This design was run with modified .lib files in place of the original ASAP7 PDK's. Gate delays, capacitances and power were changed (see the excerpt below), so these are not the results of the original ASAP7. The PDK's .lef, .gds and wire RC files are unchanged.

File: src/rtl/ammrv_pkg.sv
// Shared definitions for the Avalon-MM pipelined register responder.
// Holds bus widths, the responder state encoding and the byte-lane
// merge helper used on writes.
package ammrv_pkg;

  localparam int AMM_AW  = 32;
  localparam int AMM_DW  = 32;
  localparam int AMM_BEW = AMM_DW / 8;

  // Responder handshake states.
  localparam logic [1:0] ST_IDLE   = 2'd0;
  localparam logic [1:0] ST_WAIT   = 2'd1;
  localparam logic [1:0] ST_ACCEPT = 2'd2;

  // Replace only the byte lanes whose enable bit is set.
  function automatic logic [AMM_DW-1:0] be_merge(
    input logic [AMM_DW-1:0]  old_data,
    input logic [AMM_DW-1:0]  wdata,
    input logic [AMM_BEW-1:0] be
  );
    logic [AMM_DW-1:0] res;
    res = old_data;
    for (int b = 0; b < AMM_BEW; b++) begin
      if (be[b]) res[8*b +: 8] = wdata[8*b +: 8];
    end
    return res;
  endfunction

endpackage

File: src/rtl/ammrv_pipelined_regs_if.sv
// Avalon-MM pipelined bus bundle with readdatavalid.
// master: drives address/byteenable/writedata/read/write,
//         observes waitrequest/readdata/readdatavalid.
// slave : the responder side (opposite directions).
interface ammrv_pipelined_regs_if;
  import ammrv_pkg::*;

  logic [AMM_AW-1:0]  s_address;
  logic [AMM_BEW-1:0] s_byteenable;
  logic [AMM_DW-1:0]  s_writedata;
  logic               s_read;
  logic               s_write;
  logic               s_waitrequest;
  logic [AMM_DW-1:0]  s_readdata;
  logic               s_readdatavalid;

  modport master (
    output s_address, s_byteenable, s_writedata, s_read, s_write,
    input  s_waitrequest, s_readdata, s_readdatavalid
  );

  modport slave (
    input  s_address, s_byteenable, s_writedata, s_read, s_write,
    output s_waitrequest, s_readdata, s_readdatavalid
  );
endinterface

File: src/rtl/ammrv_rdpipe.sv
// Fixed-latency read response pipeline.
// Ports: clk, reset_n (async active-low clear), in_valid/in_data (read
// captured at the accept edge), out_valid/out_data (registered response,
// data forced to zero when not valid). Depth = P_DEPTH cycles.
module ammrv_rdpipe
  import ammrv_pkg::*;
#(
  parameter int P_DEPTH = 2
) (
  input  logic              clk,
  input  logic              reset_n,
  input  logic              in_valid,
  input  logic [AMM_DW-1:0] in_data,
  output logic              out_valid,
  output logic [AMM_DW-1:0] out_data
);

  logic [P_DEPTH-1:0] valid_sr;
  logic [AMM_DW-1:0]  data_sr [P_DEPTH];

  // NOTE: sequential state uses non-blocking assignments so every stage
  // samples the pre-edge value of its neighbour, giving a true shift.
  // NOTE: the data stages are reset too: a response slot must read back
  // zero after reset, and in-flight reads must vanish.
  always_ff @(posedge clk or negedge reset_n) begin
    if (!reset_n) begin
      valid_sr <= '0;
      for (int i = 0; i < P_DEPTH; i++) data_sr[i] <= '0;
    end else begin
      valid_sr[0] <= in_valid;
      data_sr[0]  <= in_valid ? in_data : '0;
      for (int i = 1; i < P_DEPTH; i++) begin
        valid_sr[i] <= valid_sr[i-1];
        data_sr[i]  <= data_sr[i-1];
      end
    end
  end

  assign out_valid = valid_sr[P_DEPTH-1];
  assign out_data  = data_sr[P_DEPTH-1];

endmodule

File: src/rtl/ammrv_pipelined_regs.sv
// Avalon-MM pipelined responder backed by a byte-enabled register file.
// Ports: clk, reset_n (async active-low), s (slave side of the bus),
// hold (external stall, forces waitrequest high), regs_q (flat register
// contents, reg i at [32i+31:32i]).
// Commands wait P_WAITSTATES cycles before acceptance; reads respond
// P_RDLATENCY cycles after the accept edge.
module ammrv_pipelined_regs
  import ammrv_pkg::*;
#(
  parameter int          P_NREGS_LOG2  = 4,
  parameter int          P_WAITSTATES  = 1,
  parameter int          P_RDLATENCY   = 2,
  parameter logic [31:0] P_RESET_VALUE = 32'h0
) (
  input  logic                                clk,
  input  logic                                reset_n,
  ammrv_pipelined_regs_if.slave               s,
  input  logic                                hold,
  output logic [AMM_DW*(2**P_NREGS_LOG2)-1:0] regs_q
);

  localparam int         NREGS = 2 ** P_NREGS_LOG2;
  localparam logic [2:0] WS    = 3'(P_WAITSTATES);

  logic [2:0]              wcnt;
  logic [1:0]              state;
  logic                    cmd;
  logic                    accept;
  logic                    wr_accept;
  logic                    rd_accept;
  logic [P_NREGS_LOG2-1:0] index;
  logic [AMM_DW-1:0]       regs [NREGS];
  logic                    unused_addr_bits;

  // Only the word index is decoded; the rest of the address aliases.
  assign index            = s.s_address[P_NREGS_LOG2+1:2];
  assign unused_addr_bits = ^{s.s_address[AMM_AW-1:P_NREGS_LOG2+2], s.s_address[1:0]};

  assign cmd       = s.s_read | s.s_write;
  assign accept    = cmd & ~hold & (wcnt == WS);
  // Read+write together is treated as a write only.
  assign wr_accept = accept & s.s_write;
  assign rd_accept = accept & s.s_read & ~s.s_write;

  always_ff @(posedge clk or negedge reset_n) begin
    if (!reset_n)    wcnt <= '0;
    else if (!cmd)   wcnt <= '0;
    else if (hold)   wcnt <= wcnt;
    else if (accept) wcnt <= '0;
    else             wcnt <= wcnt + 3'd1;
  end

  // NOTE: state gets a default before the conditions so no path leaves
  // it unassigned, which would otherwise infer a latch.
  always_comb begin
    state = ST_IDLE;
    if (accept)                   state = ST_ACCEPT;
    else if (cmd || wcnt != '0)   state = ST_WAIT;
  end

  assign s.s_waitrequest = (state != ST_ACCEPT);

  always_ff @(posedge clk or negedge reset_n) begin
    if (!reset_n) begin
      for (int i = 0; i < NREGS; i++) regs[i] <= P_RESET_VALUE;
    end else if (wr_accept) begin
      regs[index] <= be_merge(regs[index], s.s_writedata, s.s_byteenable);
    end
  end

  for (genvar g = 0; g < NREGS; g++) begin : g_flat
    assign regs_q[AMM_DW*g +: AMM_DW] = regs[g];
  end

  // Data is sampled from the pre-edge register contents, so a later write
  // cannot disturb a response already in flight.
  ammrv_rdpipe #(
    .P_DEPTH (P_RDLATENCY)
  ) u_rdpipe (
    .clk       (clk),
    .reset_n   (reset_n),
    .in_valid  (rd_accept),
    .in_data   (regs[index]),
    .out_valid (s.s_readdatavalid),
    .out_data  (s.s_readdata)
  );

endmodule

File: src/flat_wrapper.sv
// flat-port wrapper written by rule: the top's interface ports become plain ports
module ammrv_pipelined_regs_flat import ammrv_pkg::*;
#(
  parameter int          P_NREGS_LOG2  = 4,
  parameter int          P_WAITSTATES  = 1,
  parameter int          P_RDLATENCY   = 2,
  parameter logic [31:0] P_RESET_VALUE = 32'h0
)
  (clk, reset_n, hold, regs_q, s_s_address, s_s_byteenable, s_s_writedata, s_s_read, s_s_write, s_s_waitrequest, s_s_readdata, s_s_readdatavalid);
  ammrv_pipelined_regs_if s_i ();
  input  logic clk;
  input  logic reset_n;
  input  logic hold;
  output logic [AMM_DW*(2**P_NREGS_LOG2)-1:0] regs_q;
  input wire logic [$bits(s_i.s_address)-1:0] s_s_address;
  input wire logic [$bits(s_i.s_byteenable)-1:0] s_s_byteenable;
  input wire logic [$bits(s_i.s_writedata)-1:0] s_s_writedata;
  input wire logic [$bits(s_i.s_read)-1:0] s_s_read;
  input wire logic [$bits(s_i.s_write)-1:0] s_s_write;
  output wire logic [$bits(s_i.s_waitrequest)-1:0] s_s_waitrequest;
  output wire logic [$bits(s_i.s_readdata)-1:0] s_s_readdata;
  output wire logic [$bits(s_i.s_readdatavalid)-1:0] s_s_readdatavalid;
  assign s_i.s_address = s_s_address;
  assign s_i.s_byteenable = s_s_byteenable;
  assign s_i.s_writedata = s_s_writedata;
  assign s_i.s_read = s_s_read;
  assign s_i.s_write = s_s_write;
  assign s_s_waitrequest = s_i.s_waitrequest;
  assign s_s_readdata = s_i.s_readdata;
  assign s_s_readdatavalid = s_i.s_readdatavalid;
  ammrv_pipelined_regs #(.P_NREGS_LOG2(P_NREGS_LOG2), .P_WAITSTATES(P_WAITSTATES), .P_RDLATENCY(P_RDLATENCY), .P_RESET_VALUE(P_RESET_VALUE)) u_core (.clk(clk), .reset_n(reset_n), .s(s_i), .hold(hold), .regs_q(regs_q));
endmodule
File: config.mk
export PLATFORM = asap7
export DESIGN_NAME = ammrv_pipelined_regs_flat
export DESIGN_NICKNAME = d
export VERILOG_FILES = /design/src/rtl/ammrv_pkg.sv /design/src/rtl/ammrv_pipelined_regs_if.sv /design/src/rtl/ammrv_rdpipe.sv /design/src/rtl/ammrv_pipelined_regs.sv /design/src/flat_wrapper.sv
export SDC_FILE = /design/constraint.sdc
export NUM_CORES = 1
export LEC_CHECK = 0
export BC_NLDM_LIB_FILES = /design/modified/asap7sc7p5t_AO_RVT_FF_nldm_211120.lib /design/modified/asap7sc7p5t_INVBUF_RVT_FF_nldm_220122.lib /design/modified/asap7sc7p5t_OA_RVT_FF_nldm_211120.lib /design/modified/asap7sc7p5t_SIMPLE_RVT_FF_nldm_211120.lib /design/modified/asap7sc7p5t_SEQ_RVT_FF_nldm_220123.lib
export BUFFER_PORTS_ARGS = -buffer_cell BUFx2_ASAP7_75t_R
export CORE_UTILIZATION = 35
export CORNER = BC
export CTS_CLUSTER_SIZE = 30
export DETAILED_ROUTE_END_ITERATION = 12
export HOLD_SLACK_MARGIN = 3.0
export PLACE_DENSITY_LB_ADDON = 0.08
export SYNTH_ARGS = -nofsm -noshare
export SYNTH_HDL_FRONTEND = slang
export SYNTH_HIERARCHICAL = 1
export SYNTH_MINIMUM_KEEP_SIZE = 0
export SYNTH_SLANG_ARGS = --single-unit
File: constraint.sdc
# times in ps, capacitances in fF
create_clock -name clk -period 610 [get_ports clk]
set_input_delay 122 -clock clk [delete_from_list [all_inputs] [get_ports clk]]
set_output_delay 122 -clock clk [all_outputs]
set_load 0.5 [all_outputs]
File: asap7_excerpts/config.mk
# Some lines of asap7/config.mk
# The design's config.mk overrides what is set with ?=.
export DONT_USE_CELLS          = *x1p*_ASAP7* *xp*_ASAP7*
export DONT_USE_CELLS          += SDF* ICG*
export IO_PLACER_H             ?= M4
export IO_PLACER_V             ?= M5
export MIN_ROUTING_LAYER       ?= M2
export MIN_CLK_ROUTING_LAYER   ?= M4
export MAX_ROUTING_LAYER       ?= M7
File: asap7_excerpts/tech.lef
# Some lines of asap7/lef/asap7_tech_1x_201209.lef
LAYER M2
  TYPE ROUTING ;
  DIRECTION HORIZONTAL ;
  WIDTH 0.018 ;
  PITCH 0.045 0.036 ;
END M2
LAYER M3
  TYPE ROUTING ;
  DIRECTION VERTICAL ;
  PITCH 0.036 ;
  WIDTH 0.018 ;
END M3
LAYER M4
  TYPE ROUTING ;
  DIRECTION HORIZONTAL ;
  PITCH 0.048 ;
  WIDTH 0.024 ;
END M4
LAYER M5
  TYPE ROUTING ;
  DIRECTION VERTICAL ;
  PITCH 0.048 ;
  WIDTH 0.024 ;
END M5
LAYER M6
  TYPE ROUTING ;
  DIRECTION HORIZONTAL ;
  PITCH 0.064 ;
  WIDTH 0.032 ;
END M6
LAYER M7
  TYPE ROUTING ;
  DIRECTION VERTICAL ;
  PITCH 0.064 ;
  WIDTH 0.032 ;
  TYPE ROUTING ;
  DIRECTION VERTICAL ;
END M7
# Some lines of asap7/lef/asap7sc7p5t_28_R_1x_220121a.lef
SITE asap7sc7p5t
  CLASS CORE ;
  SIZE 0.054 BY 0.270 ;
END asap7sc7p5t
File: asap7_excerpts/setRC.tcl
# Some lines of asap7/setRC.tcl
# kohm/um and fF/um, for estimates until the routed wires are extracted.
set_layer_rc -layer M2 -resistance 4.62311E-02 -capacitance 1.84542E-01
set_layer_rc -layer M3 -resistance 3.63251E-02 -capacitance 1.53955E-01
set_layer_rc -layer M4 -resistance 2.03083E-02 -capacitance 1.89434E-01
set_layer_rc -layer M5 -resistance 1.93005E-02 -capacitance 1.71593E-01
set_layer_rc -layer M6 -resistance 1.18619E-02 -capacitance 1.76146E-01
set_layer_rc -layer M7 -resistance 1.25311E-02 -capacitance 1.47030E-01
set_wire_rc -signal -resistance 3.23151E-02 -capacitance 1.73323E-01
set_wire_rc -clock -resistance 5.13971E-02 -capacitance 1.44549E-01
File: asap7_excerpts/modified/cells.lib
/* modified .lib (not the original values) */
/* An excerpt, not the whole library; the values are the modified ones that the flow read. Cells:
   for some kinds of gate, the type with the most total area after synthesis of run 1. It also
   covers part of the worst setup path after layout of run 1. Some of that path's arcs have their
   delay table, with only the index points near the path's slews and loads. Of an arc's conditions,
   only those that set its delay on the path are kept. The other tables are samples, cut to their
   first index points. All files have the units and conditions of the first. Other cells, attributes
   and tables are omitted. */
/* /design/modified/asap7sc7p5t_AO_RVT_FF_nldm_211120.lib (modified) */
library (asap7sc7p5t_AO_RVT_FF_nldm_211120) {
  delay_model : table_lookup;
  capacitive_load_unit (1,ff);
  leakage_power_unit : "1pW";
  time_unit : "1ps";
  voltage_unit : "1V";
  input_threshold_pct_fall : 50;
  input_threshold_pct_rise : 50;
  nom_voltage : 0.77;
  output_threshold_pct_fall : 50;
  output_threshold_pct_rise : 50;
  slew_lower_threshold_pct_fall : 10;
  slew_lower_threshold_pct_rise : 10;
  slew_upper_threshold_pct_fall : 90;
  slew_upper_threshold_pct_rise : 90;
  lu_table_template (delay_template_7x7_x1) {
    variable_1 : input_net_transition;
    variable_2 : total_output_net_capacitance;
  }
  power_lut_template (power_template_7x7_x1) {
    variable_1 : input_transition_time;
    variable_2 : total_output_net_capacitance;
  }
  cell (AO21x1_ASAP7_75t_R) {
    area : 0.08748;
    leakage_power () {
      value : 53.3098;
    }
    pin (Y) {
      direction : output;
      function : "(A1 * A2) + (B)";
      timing () {
        related_pin : "A1";
        timing_sense : positive_unate;
        timing_type : combinational;
        cell_fall (delay_template_7x7_x1) {
          index_1 ("80, 160");
          index_2 ("0.72, 1.44");
          values ( \
            "36.9475, 40.0141", \
            "48.3084, 51.5917" \
          );
        }
      }
      timing () {
        related_pin : "B";
        timing_sense : positive_unate;
        timing_type : combinational;
        when : "(!A1 * A2)";
        cell_fall (delay_template_7x7_x1) {
          index_1 ("5, 10, 20");
          index_2 ("1.44, 2.88, 5.76, 11.52");
          values ( \
            "21.9762, 26.8305, 35.6856, 52.8366", \
            "23.4053, 28.2452, 37.114, 54.2738", \
            "26.1065, 30.9756, 39.8486, 56.9942" \
          );
        }
      }
      internal_power () {
        related_pin : "B";
        when : "(!A1 * !A2)";
        rise_power (power_template_7x7_x1) {
          index_1 ("5, 10");
          index_2 ("0.72, 1.44");
          values ( \
            "0.0710009, 0.0743411", \
            "0.0675917, 0.0703403" \
          );
        }
      }
    }
    pin (A1) {
      direction : input;
      capacitance : 0.725409;
      rise_capacitance : 0.725409;
      fall_capacitance : 0.715568;
    }
    pin (A2) {
      direction : input;
      capacitance : 0.741982;
      rise_capacitance : 0.741982;
      fall_capacitance : 0.741781;
    }
    pin (B) {
      direction : input;
      capacitance : 0.742322;
      rise_capacitance : 0.733377;
      fall_capacitance : 0.742322;
    }
  }
}
/* /design/modified/asap7sc7p5t_INVBUF_RVT_FF_nldm_220122.lib (modified) */
library (asap7sc7p5t_INVBUF_RVT_FF_nldm_211120) {
  lu_table_template (delay_template_7x7_x1) {
    variable_1 : input_net_transition;
    variable_2 : total_output_net_capacitance;
  }
  cell (BUFx2_ASAP7_75t_R) {
    area : 0.0729;
    leakage_power () {
      value : 106.114;
    }
    pin (Y) {
      direction : output;
      function : "A";
    }
    pin (A) {
      direction : input;
      capacitance : 0.611665;
      rise_capacitance : 0.611665;
      fall_capacitance : 0.611308;
    }
  }
  cell (BUFx3_ASAP7_75t_R) {
    area : 0.08748;
    pin (Y) {
      direction : output;
      function : "A";
      timing () {
        related_pin : "A";
        timing_sense : positive_unate;
        timing_type : combinational;
        cell_fall (delay_template_7x7_x1) {
          index_1 ("80, 160, 320");
          index_2 ("46.08, 92.16");
          values ( \
            "55.8567, 86.4283", \
            "64.0783, 94.698", \
            "76.4177, 107.052" \
          );
        }
      }
    }
    pin (A) {
      direction : input;
      capacitance : 0.735124;
      rise_capacitance : 0.734968;
      fall_capacitance : 0.735124;
    }
  }
  cell (BUFx8_ASAP7_75t_R) {
    area : 0.17496;
    pin (Y) {
      direction : output;
      function : "A";
      timing () {
        related_pin : "A";
        timing_sense : positive_unate;
        timing_type : combinational;
        cell_fall (delay_template_7x7_x1) {
          index_1 ("5, 10");
          index_2 ("23.04, 46.08, 92.16");
          values ( \
            "21.5137, 27.9698, 40.0613", \
            "22.9196, 29.3729, 41.4782" \
          );
        }
      }
    }
    pin (A) {
      direction : input;
      capacitance : 0.994495;
      rise_capacitance : 0.994495;
      fall_capacitance : 0.993793;
    }
  }
  cell (INVx1_ASAP7_75t_R) {
    area : 0.04374;
    leakage_power () {
      value : 21.5267;
    }
    pin (Y) {
      direction : output;
      function : "!A";
      timing () {
        related_pin : "A";
        timing_sense : negative_unate;
        timing_type : combinational;
        cell_rise (delay_template_7x7_x1) {
          index_1 ("5, 10");
          index_2 ("0.72, 1.44");
          values ( \
            "6.17767, 8.52665", \
            "7.93568, 10.5269" \
          );
        }
      }
    }
    pin (A) {
      direction : input;
      capacitance : 0.717902;
      rise_capacitance : 0.717862;
      fall_capacitance : 0.717902;
    }
  }
}
/* /design/modified/asap7sc7p5t_OA_RVT_FF_nldm_211120.lib (modified) */
library (asap7sc7p5t_OA_RVT_FF_nldm_211120) {
  lu_table_template (delay_template_7x7_x1) {
    variable_1 : input_net_transition;
    variable_2 : total_output_net_capacitance;
  }
  cell (OA211x2_ASAP7_75t_R) {
    area : 0.11664;
    leakage_power () {
      value : 84.5999;
    }
    pin (Y) {
      direction : output;
      function : "(A1 * B * C) + (A2 * B * C)";
      timing () {
        related_pin : "A2";
        timing_sense : positive_unate;
        timing_type : combinational;
        cell_fall (delay_template_7x7_x1) {
          index_1 ("80, 160");
          index_2 ("1.44, 2.88");
          values ( \
            "45.9589, 49.2732", \
            "59.7139, 63.3344" \
          );
        }
      }
    }
    pin (A1) {
      direction : input;
      capacitance : 0.573636;
      rise_capacitance : 0.568837;
      fall_capacitance : 0.573636;
    }
    pin (A2) {
      direction : input;
      capacitance : 0.604644;
      rise_capacitance : 0.604271;
      fall_capacitance : 0.604644;
    }
    pin (B) {
      direction : input;
      capacitance : 0.463238;
      rise_capacitance : 0.463238;
      fall_capacitance : 0.456108;
    }
    pin (C) {
      direction : input;
      capacitance : 0.474097;
      rise_capacitance : 0.474097;
      fall_capacitance : 0.465491;
    }
  }
  cell (OA31x2_ASAP7_75t_R) {
    area : 0.2187;
    pin (Y) {
      direction : output;
      function : "(A1 * B1) + (A2 * B1) + (A3 * B1)";
      timing () {
        related_pin : "A2";
        timing_sense : positive_unate;
        timing_type : combinational;
        cell_fall (delay_template_7x7_x1) {
          index_1 ("20, 40");
          index_2 ("11.52, 23.04, 46.08");
          values ( \
            "38.5644, 53.9838, 84.2665", \
            "42.5748, 58.0945, 88.4037" \
          );
        }
      }
    }
    pin (A1) {
      direction : input;
      capacitance : 1.03547;
      rise_capacitance : 1.01625;
      fall_capacitance : 1.03547;
    }
    pin (A2) {
      direction : input;
      capacitance : 1.04004;
      rise_capacitance : 1.02317;
      fall_capacitance : 1.04004;
    }
    pin (A3) {
      direction : input;
      capacitance : 1.22821;
      rise_capacitance : 1.22821;
      fall_capacitance : 1.22653;
    }
    pin (B1) {
      direction : input;
      capacitance : 0.589534;
      rise_capacitance : 0.589534;
      fall_capacitance : 0.581558;
    }
  }
}
/* /design/modified/asap7sc7p5t_SIMPLE_RVT_FF_nldm_211120.lib (modified) */
library (asap7sc7p5t_SIMPLE_RVT_FF_nldm_250407) {
  lu_table_template (delay_template_7x7) {
    variable_1 : input_net_transition;
    variable_2 : total_output_net_capacitance;
  }
  power_lut_template (power_template_7x7) {
    variable_1 : input_transition_time;
    variable_2 : total_output_net_capacitance;
  }
  cell (AND3x1_ASAP7_75t_R) {
    area : 0.08748;
    cell_leakage_power : 70.9305;
    leakage_power () {
      value : 70.9305;
    }
    pin (Y) {
      direction : output;
      function : "(A * B * C)";
      timing () {
        related_pin : "A";
        timing_sense : positive_unate;
        timing_type : combinational;
        cell_rise (delay_template_7x7) {
          index_1 ("5, 10, 20");
          index_2 ("0.72, 1.44");
          values ( \
            "11.3844, 13.2347", \
            "12.292, 14.132", \
            "14.0911, 15.9407" \
          );
        }
      }
    }
    pin (A) {
      direction : input;
      capacitance : 0.764387;
      rise_capacitance : 0.763334;
      fall_capacitance : 0.764387;
    }
    pin (B) {
      direction : input;
      capacitance : 0.716563;
      rise_capacitance : 0.716563;
      fall_capacitance : 0.703493;
    }
    pin (C) {
      direction : input;
      capacitance : 0.755138;
      rise_capacitance : 0.755138;
      fall_capacitance : 0.741169;
    }
  }
  cell (NAND2x1_ASAP7_75t_R) {
    area : 0.08748;
    cell_leakage_power : 69.3717;
    leakage_power () {
      value : 69.3717;
    }
    pin (Y) {
      direction : output;
      function : "(!A) + (!B)";
      timing () {
        related_pin : "A";
        timing_sense : negative_unate;
        timing_type : combinational;
        cell_rise (delay_template_7x7) {
          index_1 ("5, 10");
          index_2 ("0.72, 1.44");
          values ( \
            "5.81621, 7.3179", \
            "7.04549, 8.55615" \
          );
        }
      }
    }
    pin (A) {
      direction : input;
      capacitance : 1.51057;
      rise_capacitance : 1.51057;
      fall_capacitance : 1.46343;
    }
    pin (B) {
      direction : input;
      capacitance : 1.51277;
      rise_capacitance : 1.51052;
      fall_capacitance : 1.51277;
    }
  }
  cell (NOR2x1_ASAP7_75t_R) {
    area : 0.08748;
    cell_leakage_power : 33.4872;
    leakage_power () {
      value : 33.4872;
    }
    pin (Y) {
      direction : output;
      function : "(!A * !B)";
      timing () {
        related_pin : "A";
        timing_sense : negative_unate;
        timing_type : combinational;
        cell_rise (delay_template_7x7) {
          index_1 ("5, 10, 20");
          index_2 ("0.72, 1.44, 2.88");
          values ( \
            "4.66781, 5.96741, 8.50925", \
            "5.50625, 6.84733, 9.40188", \
            "6.58643, 8.18536, 11.0239" \
          );
        }
      }
      internal_power () {
        related_pin : "B";
        rise_power (power_template_7x7) {
          index_1 ("5, 10");
          index_2 ("0.72, 1.44");
          values ( \
            "0.361322, 0.369672", \
            "0.352038, 0.358963" \
          );
        }
      }
    }
    pin (A) {
      direction : input;
      capacitance : 1.39448;
      rise_capacitance : 1.34752;
      fall_capacitance : 1.39448;
    }
    pin (B) {
      direction : input;
      capacitance : 1.41336;
      rise_capacitance : 1.41336;
      fall_capacitance : 1.41085;
    }
  }
  cell (OR3x1_ASAP7_75t_R) {
    area : 0.08748;
    cell_leakage_power : 83.7277;
    leakage_power () {
      value : 83.7277;
    }
    pin (Y) {
      direction : output;
      function : "(A) + (B) + (C)";
      timing () {
        related_pin : "A";
        timing_sense : positive_unate;
        timing_type : combinational;
        cell_rise (delay_template_7x7) {
          index_1 ("5, 10");
          index_2 ("0.72, 1.44, 2.88");
          values ( \
            "12.8813, 15.5653, 20.5959", \
            "14.6959, 17.3833, 22.4236" \
          );
        }
      }
    }
    pin (A) {
      direction : input;
      capacitance : 0.817119;
      rise_capacitance : 0.817119;
      fall_capacitance : 0.815584;
    }
    pin (B) {
      direction : input;
      capacitance : 0.766484;
      rise_capacitance : 0.751825;
      fall_capacitance : 0.766484;
    }
    pin (C) {
      direction : input;
      capacitance : 0.807835;
      rise_capacitance : 0.791454;
      fall_capacitance : 0.807835;
    }
  }
  cell (TIEHIx1_ASAP7_75t_R) {
    area : 0.04374;
    cell_leakage_power : 0.67458;
    leakage_power () {
      value : 0.67458;
    }
    pin (H) {
      direction : output;
      function : "1";
    }
  }
  cell (XOR2x2_ASAP7_75t_R) {
    area : 0.16038;
    cell_leakage_power : 113.558;
    leakage_power () {
      value : 113.558;
    }
    pin (Y) {
      direction : output;
      function : "(A * !B) + (!A * B)";
      timing () {
        related_pin : "A";
        timing_sense : non_unate;
        timing_type : combinational;
        cell_rise (delay_template_7x7) {
          index_1 ("5, 10, 20");
          index_2 ("1.44, 2.88, 5.76");
          values ( \
            "23.4709, 26.0977, 30.5693", \
            "24.9618, 27.5928, 32.0635", \
            "27.5547, 30.1879, 34.6614" \
          );
        }
      }
    }
    pin (A) {
      direction : input;
      capacitance : 1.11533;
      rise_capacitance : 1.02897;
      fall_capacitance : 1.11533;
    }
    pin (B) {
      direction : input;
      capacitance : 1.21155;
      rise_capacitance : 1.21155;
      fall_capacitance : 1.20422;
    }
  }
}
/* /design/modified/asap7sc7p5t_SEQ_RVT_FF_nldm_220123.lib (modified) */
library (asap7sc7p5t_SEQ_RVT_FF_nldm_220123) {
  lu_table_template (delay_template_7x7) {
    variable_1 : input_net_transition;
    variable_2 : total_output_net_capacitance;
  }
  power_lut_template (passive_power_template_7x1) {
    variable_1 : input_transition_time;
  }
  cell (DFFASRHQNx1_ASAP7_75t_R) {
    area : 0.37908;
    leakage_power () {
      value : 190.671;
    }
    pin (QN) {
      direction : output;
      function : "IQN";
      timing () {
        related_pin : "CLK";
        timing_sense : non_unate;
        timing_type : rising_edge;
        cell_rise (delay_template_7x7) {
          index_1 ("5, 10");
          index_2 ("0.72, 1.44");
          values ( \
            "24.383, 26.714", \
            "25.3829, 27.7207" \
          );
        }
      }
    }
    pin (CLK) {
      direction : input;
      capacitance : 0.724539;
      rise_capacitance : 0.724539;
      fall_capacitance : 0.72426;
      internal_power () {
        when : "(!D * !RESETN * !SETN * !QN)";
        rise_power (passive_power_template_7x1) {
          index_1 ("5, 10, 20");
          values ( \
            "0.21408, 0.210982, 0.207982" \
          );
        }
      }
    }
    pin (D) {
      direction : input;
      capacitance : 0.897738;
      rise_capacitance : 0.897738;
      fall_capacitance : 0.893536;
    }
    pin (RESETN) {
      direction : input;
      capacitance : 1.15619;
      rise_capacitance : 1.15619;
      fall_capacitance : 1.15244;
    }
    pin (SETN) {
      direction : input;
      capacitance : 1.67682;
      rise_capacitance : 1.67344;
      fall_capacitance : 1.67682;
    }
    ff (IQN,IQNN) {
      clear : "!SETN";
      clocked_on : "CLK";
      next_state : "!D";
      preset : "!RESETN";
    }
  }
}
(results with the modified .lib)
# Use of the excerpt's cells after synthesis of run 1
synth_cell_usage:
  columns: ["lib_cell", "count", "total_area_um2"]
  rows:
  - ["DFFASRHQNx1", 581, 220.245]
  - ["NOR2x1", 579, 50.651]
  - ["AO21x1", 541, 47.327]
  - ["INVx1", 614, 26.856]
  - ["OA211x2", 190, 22.162]
  - ["NAND2x1", 228, 19.945]
  - ["BUFx2", 206, 15.017]
  - ["OR3x1", 165, 14.434]
  - ["AND3x1", 133, 11.635]
  - ["OA31x2", 32, 6.998]
  - ["BUFx3", 21, 1.837]
  - ["XOR2x2", 2, 0.321]
  - ["TIEHIx1", 2, 0.087]
  - ["other types (13)", 330, 52.255]
  - ["total", 3624, 489.771]

# Worst setup path after layout of run 1, arc by arc
# Loads are pin plus wire capacitance. Wire resistance can move a delay away from a plain table lookup.
layout_launch:
  path_kind: "input port to flip-flop"
  port_arrival_ps: 122.0
layout_arcs:
  columns: ["lib_cell", "arc", "edges", "wire_delay_in_ps", "input_transition_ps", "fanout", "load_cap_fF", "cell_delay_ps"]
  rows:
  - ["BUFx8", "A to Y", "fall to fall", 0.1, 0.4, 51, 70.14, 18.1]
  - ["BUFx3", "A to Y", "fall to fall", 50.2, 157.6, 40, 48.94, 62.2]
  - ["OA211x2", "A2 to Y", "fall to fall", 5.8, 82.4, 1, 0.85, 45.0]
  - ["AO21x1", "B to Y", "fall to fall", 0.1, 12.5, 2, 3.40, 30.1]
  - ["OA31x2", "A2 to Y", "fall to fall", 1.0, 28.5, 16, 21.61, 48.3]
  - ["AO21x1", "A1 to Y", "fall to fall", 13.3, 83.2, 1, 0.95, 38.3]
layout_capture:
  arrival_ps: 434.6
  required_ps: 667.4
  slack_ps: 232.8

(results with the modified .lib)
==> impl_metrics.csv, run 1 <==
group,metric,value,unit
clock_tree,numClockSinks,581,
floorplan,dieArea,1550,um^2
synth,netlist_area,490,um^2
floorplan,fp-row-count,138,
power_and_ir_drop,p_sw_share,48.9,%
sta,setup-tns-final,0,ps
final_layout,syn2layout_area_growth,15.2,%
global_route,grt_pass1_wl,22100,um
setup_path,slowest_delay,62,ps
power_and_ir_drop,p_clk_share,24.8,%
synth,yosysWarnings,34,
synth,yosys_register_bits,581,
power_and_ir_drop,leakage,280,nW
clock_tree,clock_tree.buffer_depth,3,
clock_tree,cts_inserted_buffers,38,
clock_tree,cts_setup_buffers,0,
sta,slew_headroom,9.88,%
setup_path,end_kind,"flop",
sta,setup_violations,0,
sta,fmax,2650,MHz
place,globalplace.congestion,0.575,
place,dpl.hpwl,11300,um
power_and_ir_drop,ir_drop,2.61,mV
drt,firstDrtPassIters,4,
drt,drtIter0Drc,1006,
synth,seq_area_frac_synth,45.0,%
setup_path,crit_path_top_delay_cell,"BUFx3",
floorplan,core_area,1390,um^2
final_layout,diodes,0,
floorplan,die_h,39.4,um
clock_tree,cts.repair.resized,0,
sta,hold_violations,0,
drt,drc_errors,0,
sta,period_minus_slack,377,ps
floorplan,start_util,35.2,%
global_route,gr-usage-all-layers,11.9,%
clock_tree,cts_tree,"done",
global_route,overflow,0,
setup_path,cp_common_cell,"AO21x1",
setup_path,cp_data_arrival_time,435,ps
final_layout,nFillCells,7577,
setup_path,worst_setup_path_start_kind,"input pin",
setup_path,path_cells,"BUFx8 -> BUFx3 -> OA211x2 -> AO21x1 -> OA31x2 -> AO21x1",
power_and_ir_drop,switching_power,2.21,mW
power_and_ir_drop,power.internal,2.31,mW
sta,fin_crit_sh,61.8,%
global_route,grt_pass1_vias,31448,
clock_tree,clk_latency,68,ps
sta,slew_viol_final,0,
clock_tree,cts_hold_buf,0,
floorplan,die_x,39.4,um
sta,worst_pin_slew,288,ps
drt,via_count,37181,
floorplan,io_pins,619,
synth,ys_types,26,
setup_path,worst-path-max-fanout,51,
place,numPortBuffers,590,
setup_path,critPathKind,"input pin to flop",
synth,syn_avg_cell_area,0.135,um^2
synth,syn_inst,3624,
drt,post_drt_wl_per_cell,3.22,um
worst_hold_path,hold_path.class,"flop to flop",
drt,wl,16000,um
clock_tree,clkTransAtPathRegs,14,ps
clock_tree,ctsHtreeMaxLevel,2,
final_layout,finish.utilization,40.5,%
drt,vias_per_cell,7.48,
final_layout,nets,4668,
power_and_ir_drop,power.density,8020,nW/um^2
global_route,grt_max_degree,81,
sta,rsz0062_at_grt,"no",
setup_path,critPathRequiredTime,667,ps
clock_tree,root_buffer,"BUFx8",
final_layout,drive_above_1_share,25.6,%
job,maxCapViolCount,0,
sta,fin_skew,9.19,ps
power_and_ir_drop,combPwrFrac,37.8,%
outcome,outcome,"completed",
drt,ant_nets,0,
power_and_ir_drop,seqPwrFrac,37.4,%
flip-flops by register name, indices dropped and copies added, names as in the netlist:
register                  flops
u_core/regs_q               512
u_core/u_rdpipe/data_sr      32
u_core/u_rdpipe/out_data     32
u_core/wcnt                   3
u_core/u_rdpipe/valid_sr      2
logic make-up (layout without fill, tap and decap cells):
logic type	Yosys count	in the layout	share of synthesized area [%]
other	2	581	0.0179
buffers and inverters	907	1327	11.0
flip-flops	581	581	45.0
AO/OA/AOI/OAI	898	898	21.9
AND/OR/NAND/NOR	1234	1234	22.1
XOR/XNOR	2	2	0.0655
worst paths after layout:
path                                                            start                                     to  slack (ps)  cells past startpoint
min in group asynchronous                                     reset_n         u_core/regs_q[188]$_DFFE_PN0P_          69                      1
worst min-delay path            u_core/u_rdpipe/data_sr[33]$_DFF_PN0_  u_core/u_rdpipe/out_data[1]$_DFF_PN0_          19                      1
max in group asynchronous                                     reset_n  u_core/u_rdpipe/data_sr[38]$_DFF_PN0_         396                      2
worst max-delay path                                   s_s_address[3]         u_core/regs_q[220]$_DFFE_PN0P_         233                      6
worst max register to register             u_core/wcnt[0]$_DFFE_PN0P_         u_core/regs_q[507]$_DFFE_PN0P_         346                      5
worst min register to register  u_core/u_rdpipe/data_sr[33]$_DFF_PN0_  u_core/u_rdpipe/out_data[1]$_DFF_PN0_          19                      1
cell usage after synthesis, drive strengths merged:
cell | n | area, um^2
AO31 | 128 | 29.9
OA21 | 3 | 0.306
AO21 | 541 | 47.3
OA211 | 190 | 22.2
DFFASRHQN | 581 | 220
AND3 | 133 | 11.6
TIEHI | 2 | 0.0875
OR4 | 1 | 0.102
AO32 | 3 | 0.350
OR2 | 8 | 0.700
AND5 | 4 | 0.467
AND4 | 10 | 1.02
OAI21 | 1 | 0.117
NAND2 | 228 | 19.9
OR3 | 165 | 14.4
XOR2 | 2 | 0.321
INV | 617 | 27.0
OA31 | 32 | 7.00
AND2 | 106 | 9.27
NOR2 | 579 | 50.7
BUF | 290 | 26.7
critical path, delay by kind of cell:
kind	cells	cell delay (ps)
compound gates	4	162
buf+inv	2	80
per-layer routing:
| metal | wire length [um] | global-route usage (%) | share of wire, % | vias up |
|---|---|---|---|---|
| M6 | 0 | 0 | 0 | 0 |
| M4 | 1500 | 3.72 | 9.4 | 398 |
| M3 | 7170 | 22.1 | 45 | 2259 |
| M7 | 0 | 0 | 0 | - |
| M5 | 458 | 2.12 | 2.9 | 0 |
| M1 | - | - | - | 12936 |
| M2 | 6880 | 30.7 | 43 | 21588 |
final cells by class:
cell class | count | area (um^2) | area share, %
clock buffers | 52 | 15.2 | 2.70
clock inverters | 16 | 1.25 | 0.222
inverters | 617 | 27.0 | 4.79
multi-input cells | 2134 | 216 | 38.3
flip-flops and latches | 581 | 220 | 39.0
well taps | 346 | 10.1 | 1.79
tie cells | 581 | 25.4 | 4.50
repair buffers | 642 | 48.9 | 8.66
placed cells by master, fill, tap and decap left out, drive strengths merged:
master / count
AO32: 3
OA211: 190
TIEHI: 581
DFFASRHQN: 581
AO31: 128
OR3: 165
AND5: 4
NOR2: 579
OR2: 8
AND2: 106
NAND2: 228
AND4: 10
AO21: 541
OA21: 3
INV: 632
OAI21: 1
CKINVDC: 1
BUF: 694
XOR2: 2
OA31: 32
AND3: 133
OR4: 1
through the flow:
stage / setup slack, ps / hold slack, ps / cells / instance area [um^2] / power [mW]
after floorplan: 313 / 23.5 / 4203 / 515 / 2.80
after global placement: 196 / 23.7 / 4900 / 547 / 3.42
after detailed placement: 195 / 23.7 / 4900 / 547 / 3.42
after CTS: 265 / 19.7 / 4968 / 564 / 4.55
after global routing: 230 / 21.0 / 4969 / 564 / 4.71
final: 233 / 18.8 / 4969 / 564 / 4.53
power groups by stage:
| stage | combinational, mW | clock [mW] | sequential, mW |
|---|---|---|---|
| finish | 1.71 | 1.12 | 1.69 |
| global route | 1.82 | 1.18 | 1.72 |
| CTS | 1.72 | 1.14 | 1.69 |
| detailed placement | 1.72 | 0 | 1.70 |
| global placement | 1.71 | 0 | 1.71 |
| floorplan | 1.15 | 0 | 1.65 |
(Power assumes the default switching activity.)
==> run 2: changes to the inputs <==
ABC_AREA = 1   (was default)
clock period = 316 ps   (was 610 ps; I/O delays follow)
(results with the modified .lib)
==> impl_metrics.csv, run 2 <==
group,metric,value,unit
power_and_ir_drop,leakage,381,nW
synth,ys.flop_type,"DFFASRHQNx1",
clock_tree,cts_inserted_buffers,39,
worst_hold_path,hold_path.class,"input pin to flop",
drt,post_drt_wl_per_cell,3.08,um
sta,hold_violations,0,
setup_path,worst-path-max-fanout,36,
final_layout,final_common_cell,"NOR2x1",
clock_tree,clkTransAtPathRegs,13,ps
sta,fin_crit_sh,85.2,%
drt,via_count,40149,
clock_tree,cts.repair.resized,0,
sta,slew_headroom,21.0,%
synth,async_reset_ff_share,100,%
power_and_ir_drop,ir_drop,4.44,mV
synth,yosysMostFrequentCell,"NOR2x1",
synth,netlist_area,586,um^2
final_layout,largest_reg_flops,512,
clock_tree,clock_tree.buffer_depth,3,
floorplan,core_area,1670,um^2
clock_tree,cts_setup_buffers,0,
global_route,overflow,0,
drt,vias_per_cell,6.84,
setup_path,cp_data_arrival_time,324,ps
synth,ys_top_cells_by_count,"NOR2x1 (935), NOR3x1 (768), AND2x2 (707)",
clock_tree,root_buffer,"BUFx8",
sta,period_minus_slack,269,ps
clock_tree,cts_hold_buf,2,
floorplan,dieArea,1840,um^2
setup_path,critPathRequiredTime,371,ps
floorplan,die_h,42.9,um
synth,syn_inst,4331,
place,globalplace.congestion,0.582,
clock_tree,numClockSinks,581,
floorplan,start_util,35.2,%
final_layout,nets,5533,
synth,seq_area_frac_synth,37.6,%
sta,slew_viol_final,0,
clock_tree,cts_tree,"done",
drt,drc_errors,0,
synth,ys_types,22,
global_route,grt_pass1_wl,24900,um
synth,yosysWarnings,34,
floorplan,io_pins,619,
global_route,grt_pass1_vias,34809,
power_and_ir_drop,power.density,11000,nW/um^2
drt,firstDrtPassIters,4,
sta,rsz0062_at_grt,"no",
final_layout,diodes,0,
synth,syn_avg_cell_area,0.135,um^2
drt,ant_nets,0,
final_layout,drive_above_1_share,30.4,%
drt,wl,18100,um
clock_tree,ctsHtreeMaxLevel,2,
global_route,grt_max_degree,61,
place,numPortBuffers,590,
synth,yosys_register_bits,581,
floorplan,fp-row-count,151,
place,dpl.hpwl,14100,um
synth,synth_top_area_cell,"DFFASRHQNx1",
sta,fin_skew,9.01,ps
final_layout,syn2layout_area_growth,15.6,%
final_layout,finish.utilization,40.7,%
drt,drtIter0Drc,529,
setup_path,worst_setup_path_start_kind,"flop",
floorplan,die_x,42.9,um
synth,synth.top_cell.area_share,37.6,%
setup_path,end_kind,"flop",
synth,synth_area_leaders,"DFFASRHQNx1 (38%), NOR3x1 (21%), NOR2x1 (14%), AND2x2 (11%), NAND2x1 (5.0%)",
outcome,outcome,"completed",
sta,setup_violations,0,
sta,fmax,3710,MHz
sta,worst_pin_slew,253,ps
job,maxCapViolCount,0,
global_route,gr-usage-all-layers,11.4,%
sta,setup-tns-final,0,ps
setup_path,critPathKind,"flop to flop",
final_layout,final_cell_mix,"NOR2x1 (935), NOR3x1 (768), AND2x2 (707)",
clock_tree,clk_latency,72,ps
run 2: cell types whose count changed in the layout (fill, tap and decap cells not counted), moves of 123 or more:
cell,delta
AO31x2,-128
AND2x2,+601
OR3x1,-165
NOR2x1,+356
AND3x1,-123
OA211x2,-190
NOR3x1,+768
AO21x1,-540
run 2: logic make-up after synthesis:
family / after synthesis / synth area share [%]
buffers and inverters: 955 / 10.8
AO/OA/AOI/OAI: 2 / 0.0348
other: 2 / 0.0149
AND/OR/NAND/NOR: 2791 / 51.5
flip-flops: 581 / 37.6
run 2: layout make-up:
class / instances / area (um^2)
tie: 581 / 25.4
tap: 378 / 11.0
clock inverter: 16 / 1.08
clock buffer: 53 / 16.9
fill: 8917 / 989
timing repair buffer: 844 / 72.5
multi-input combinational: 2793 / 303
inverter: 620 / 27.4
sequential: 581 / 220
run 2: through the flow:
step	power [mW]	hold WS [ps]	cells	setup slack, ps	instance area (um^2)
after floorplan	4.43	23.5	4910	88.8	611
after detailed placement	5.24	23.8	5795	26.2	660
after CTS	7.56	3.49	5866	74.4	678
final	7.49	13.8	5866	46.7	678
after global routing	7.78	7.42	5866	46.5	678
after global placement	5.23	23.8	5795	26.0	660
run 2: per-layer routing:
layer / GRT usage, % / wire, um / part of all wire [%]
M2: 31.5 / 8670 / 48
M3: 20.3 / 7760 / 43
M4: 2.72 / 1210 / 6.7
M5: 1.81 / 447 / 2.5
M6: 0 / 0 / 0
M7: 0 / 0 / 0
run 2: path summary, 6_finish.rpt:
check / startpoint / end / cells past startpoint / slack (ps)
max: u_core/wcnt[1]$_DFFE_PN0P_ / u_core/regs_q[244]$_DFFE_PN0P_ / 8 / 47
min: hold / u_core/wcnt[0]$_DFFE_PN0P_ / 3 / 14
max reg2reg: u_core/wcnt[1]$_DFFE_PN0P_ / u_core/regs_q[244]$_DFFE_PN0P_ / 8 / 47
min reg2reg: u_core/u_rdpipe/data_sr[49]$_DFF_PN0_ / u_core/u_rdpipe/out_data[17]$_DFF_PN0_ / 1 / 20
max in group asynchronous: reset_n / u_core/regs_q[29]$_DFFE_PN0P_ / 3 / 180
min in group asynchronous: reset_n / u_core/regs_q[507]$_DFFE_PN0P_ / 2 / 19
run 2: critical path, cell delays in order, from the launching register on:
cell	delay [ps]
DFFASRHQNx1	29
INVx1	16
NOR2x1	9
AND3x1	28
AND3x1	42
NAND2x2	9
BUFx6f	15
AND2x2	33
NOR2x1	6
run 2: where the power goes:
| group | internal [mW] | switching [mW] | total (mW) |
|---|---|---|---|
| Combinational | 0.934 | 1.80 | 2.74 |
| Clock | 0.913 | 1.39 | 2.31 |
| Sequential | 1.95 | 0.497 | 2.45 |
==> run 3: changes to the inputs <==
RECOVER_POWER = 100   (was default)
(results with the modified .lib)
==> impl_metrics.csv, run 3 (synthesis gave the netlist of run 2 again) <==
group,metric,value,unit
sta,slew_viol_final,21,
clock_tree,cts_setup_buffers,0,
final_layout,final_common_cell,"NOR2x1",
floorplan,io_pins,619,
floorplan,start_util,35.2,%
setup_path,critPathKind,"input pin to flop",
final_layout,layoutNonFillerInstCount,5866,
drt,top_layer,"M5",
sta,rsz0062_at_grt,"no",
clock_tree,clk_latency,71,ps
drt,vias_per_cell,6.85,
final_layout,multi_input_area,302,um^2
final_layout,largest_reg_flops,512,
sta,fmax,3370,MHz
setup_path,reg2reg_slack,64,ps
final_layout,finish.utilization,40.4,%
power_and_ir_drop,switching_power,3.68,mW
clock_tree,cts_tree,"done",
drt,drc_errors,0,
sta,hold_ws,14.2,ps
drt,dr_wl_m3,7800,um
worst_hold_path,hold_path.class,"input pin to flop",
final_layout,nets,5533,
sta,period_minus_slack,297,ps
job,maxCapViolCount,0,
place,globalplace.congestion,0.582,
final_layout,final_cell_mix,"NOR2x1 (954), NOR3x1 (768), AND2x2 (707)",
clock_tree,clkTransAtPathRegs,13,ps
power_and_ir_drop,leakage,375,nW
floorplan,dieArea,1840,um^2
final_layout,nFillCells,8952,
setup_path,end_kind,"flop",
power_and_ir_drop,p_sw_share,49.3,%
clock_tree,root_buffer,"BUFx8",
sta,setup-tns-final,0,ps
drt,via_count,40210,
setup_path,startpoint,"s_s_address[3]",
setup_path,critical_path.endpoint,"u_core/regs_q[292]$_DFFE_PN0P_",
clock_tree,cts_hold_buf,2,
setup_path,cp_data_arrival_time,351,ps
drt,m4_length,1190,um
drt,wl_m2,8670,um
floorplan,die_x,42.9,um
drt,drtIter0Drc,534,
clock_tree,cts.repair.resized,0,
global_route,grt_max_degree,61,
final_layout,drive_above_1_share,30.0,%
power_and_ir_drop,power.internal,3.79,mW
final_layout,syn2layout_area_growth,14.9,%
place,numPortBuffers,590,
place,dpl.hpwl,14100,um
global_route,grt_pass1_vias,34809,
final_layout,seq_area,220,um^2
setup_path,r2r_start,"u_core/wcnt[1]$_DFFE_PN0P_",
worst_hold_path,min_from,"hold",
sta,hold_violations,0,
setup_path,worst_setup_path_start_kind,"input pin",
setup_path,r2r-end,"u_core/regs_q[81]$_DFFE_PN0P_",
setup_path,worst-path-max-fanout,16,
floorplan,core_area,1670,um^2
floorplan,fp-row-count,151,
clock_tree,clock_tree.buffer_depth,3,
drt,ant_nets,0,
setup_path,critPathRequiredTime,370,ps
power_and_ir_drop,combPwrFrac,36.3,%
sta,setup_violations,0,
outcome,violations,"slew limit",
global_route,gr-usage-all-layers,11.4,%
floorplan,die_h,42.9,um
power_and_ir_drop,ir_drop,4.44,mV
drt,post_drt_wl_per_cell,3.09,um
sta,slew_headroom,-4.21,%
setup_path,reg2reg_depth,8,
drt,wl,18100,um
sta,worst_pin_slew,333,ps
clock_tree,ctsHtreeMaxLevel,2,
place,numPlacedInstances,5795,
global_route,grt_pass1_wl,24900,um
global_route,overflow,0,
drt,firstDrtPassIters,4,
outcome,outcome,"finished, violations left",
sta,fin_crit_sh,93.9,%
power_and_ir_drop,seqPwrFrac,32.8,%
clock_tree,numClockSinks,581,
sta,fin_skew,9.12,ps
power_and_ir_drop,p_clk_share,30.9,%
power_and_ir_drop,power.density,11100,nW/um^2
clock_tree,cts_inserted_buffers,39,
final_layout,diodes,0,
run 3: cell types whose count changed in the layout (fill, tap and decap cells not counted):
cell / previous run / this run
BUFx2: 589 / 676
BUFx3: 145 / 85
NAND2x2: 17 / 15
INVx11: 2 / 1
NAND2x1: 322 / 324
NOR2x1: 935 / 954
NOR2x2: 33 / 14
INVx2: 0 / 1
BUFx6f: 104 / 79
BUFx5: 2 / 1
BUFx8: 6 / 5
run 3: worst min-delay path by stage:
stage	end	slack, ps	cells past startpoint
detailed placement	u_core/u_rdpipe/out_data[18]$_DFF_PN0_	24	1
CTS	u_core/wcnt[0]$_DFFE_PN0P_	3	3
global placement	u_core/u_rdpipe/out_data[2]$_DFF_PN0_	24	1
floorplan	u_core/u_rdpipe/out_data[0]$_DFF_PN0_	24	1
global route	u_core/wcnt[0]$_DFFE_PN0P_	7	3
finish	u_core/wcnt[0]$_DFFE_PN0P_	14	3
run 3: routing by layer:
| metal | vias up | global-route usage (%) |
|---|---|---|
| M7 | - | 0 |
| M6 | 0 | 0 |
| M5 | 0 | 1.81 |
| M4 | 395 | 2.72 |
| M3 | 1864 | 20.3 |
| M2 | 23430 | 31.5 |
| M1 | 14521 | - |
run 3: area by class of cell:
cell class	instances	area share (%)
clock inverters	16	0.160
flip-flops and latches	581	32.7
well taps	378	1.64
clock buffers	53	2.50
inverters	620	4.05
repair buffers	844	10.3
multi-input cells	2793	44.8
tie cells	581	3.77
run 3: power groups by stage:
stage,sequential (mW),combinational [mW],clock (mW)
floorplan,2.39,2.03,0
global placement,2.48,2.75,0
detailed placement,2.48,2.76,0
CTS,2.45,2.76,2.34
global route,2.48,2.86,2.42
finish,2.45,2.71,2.31
run 3: metrics by stage:
step	total power, mW	area [um^2]	setup WS (ps)
after detailed placement	5.24	660	26.2
after global routing	7.75	674	23.4
after CTS	7.56	678	74.4
after global placement	5.23	660	26.0
after floorplan	4.43	611	88.8
final	7.46	674	19.4
run 3: critical path, stage by stage:
cell	delay (ps)
BUFx2	20
INVx2	57
BUFx2	44
NOR3x1	11
NOR2x1	7
NAND2x1	8
NAND2x1	6
NAND2x1	13
NOR2x1	11
NOR2x1	34
BUFx2	30
NOR3x1	9
NOR2x1	7
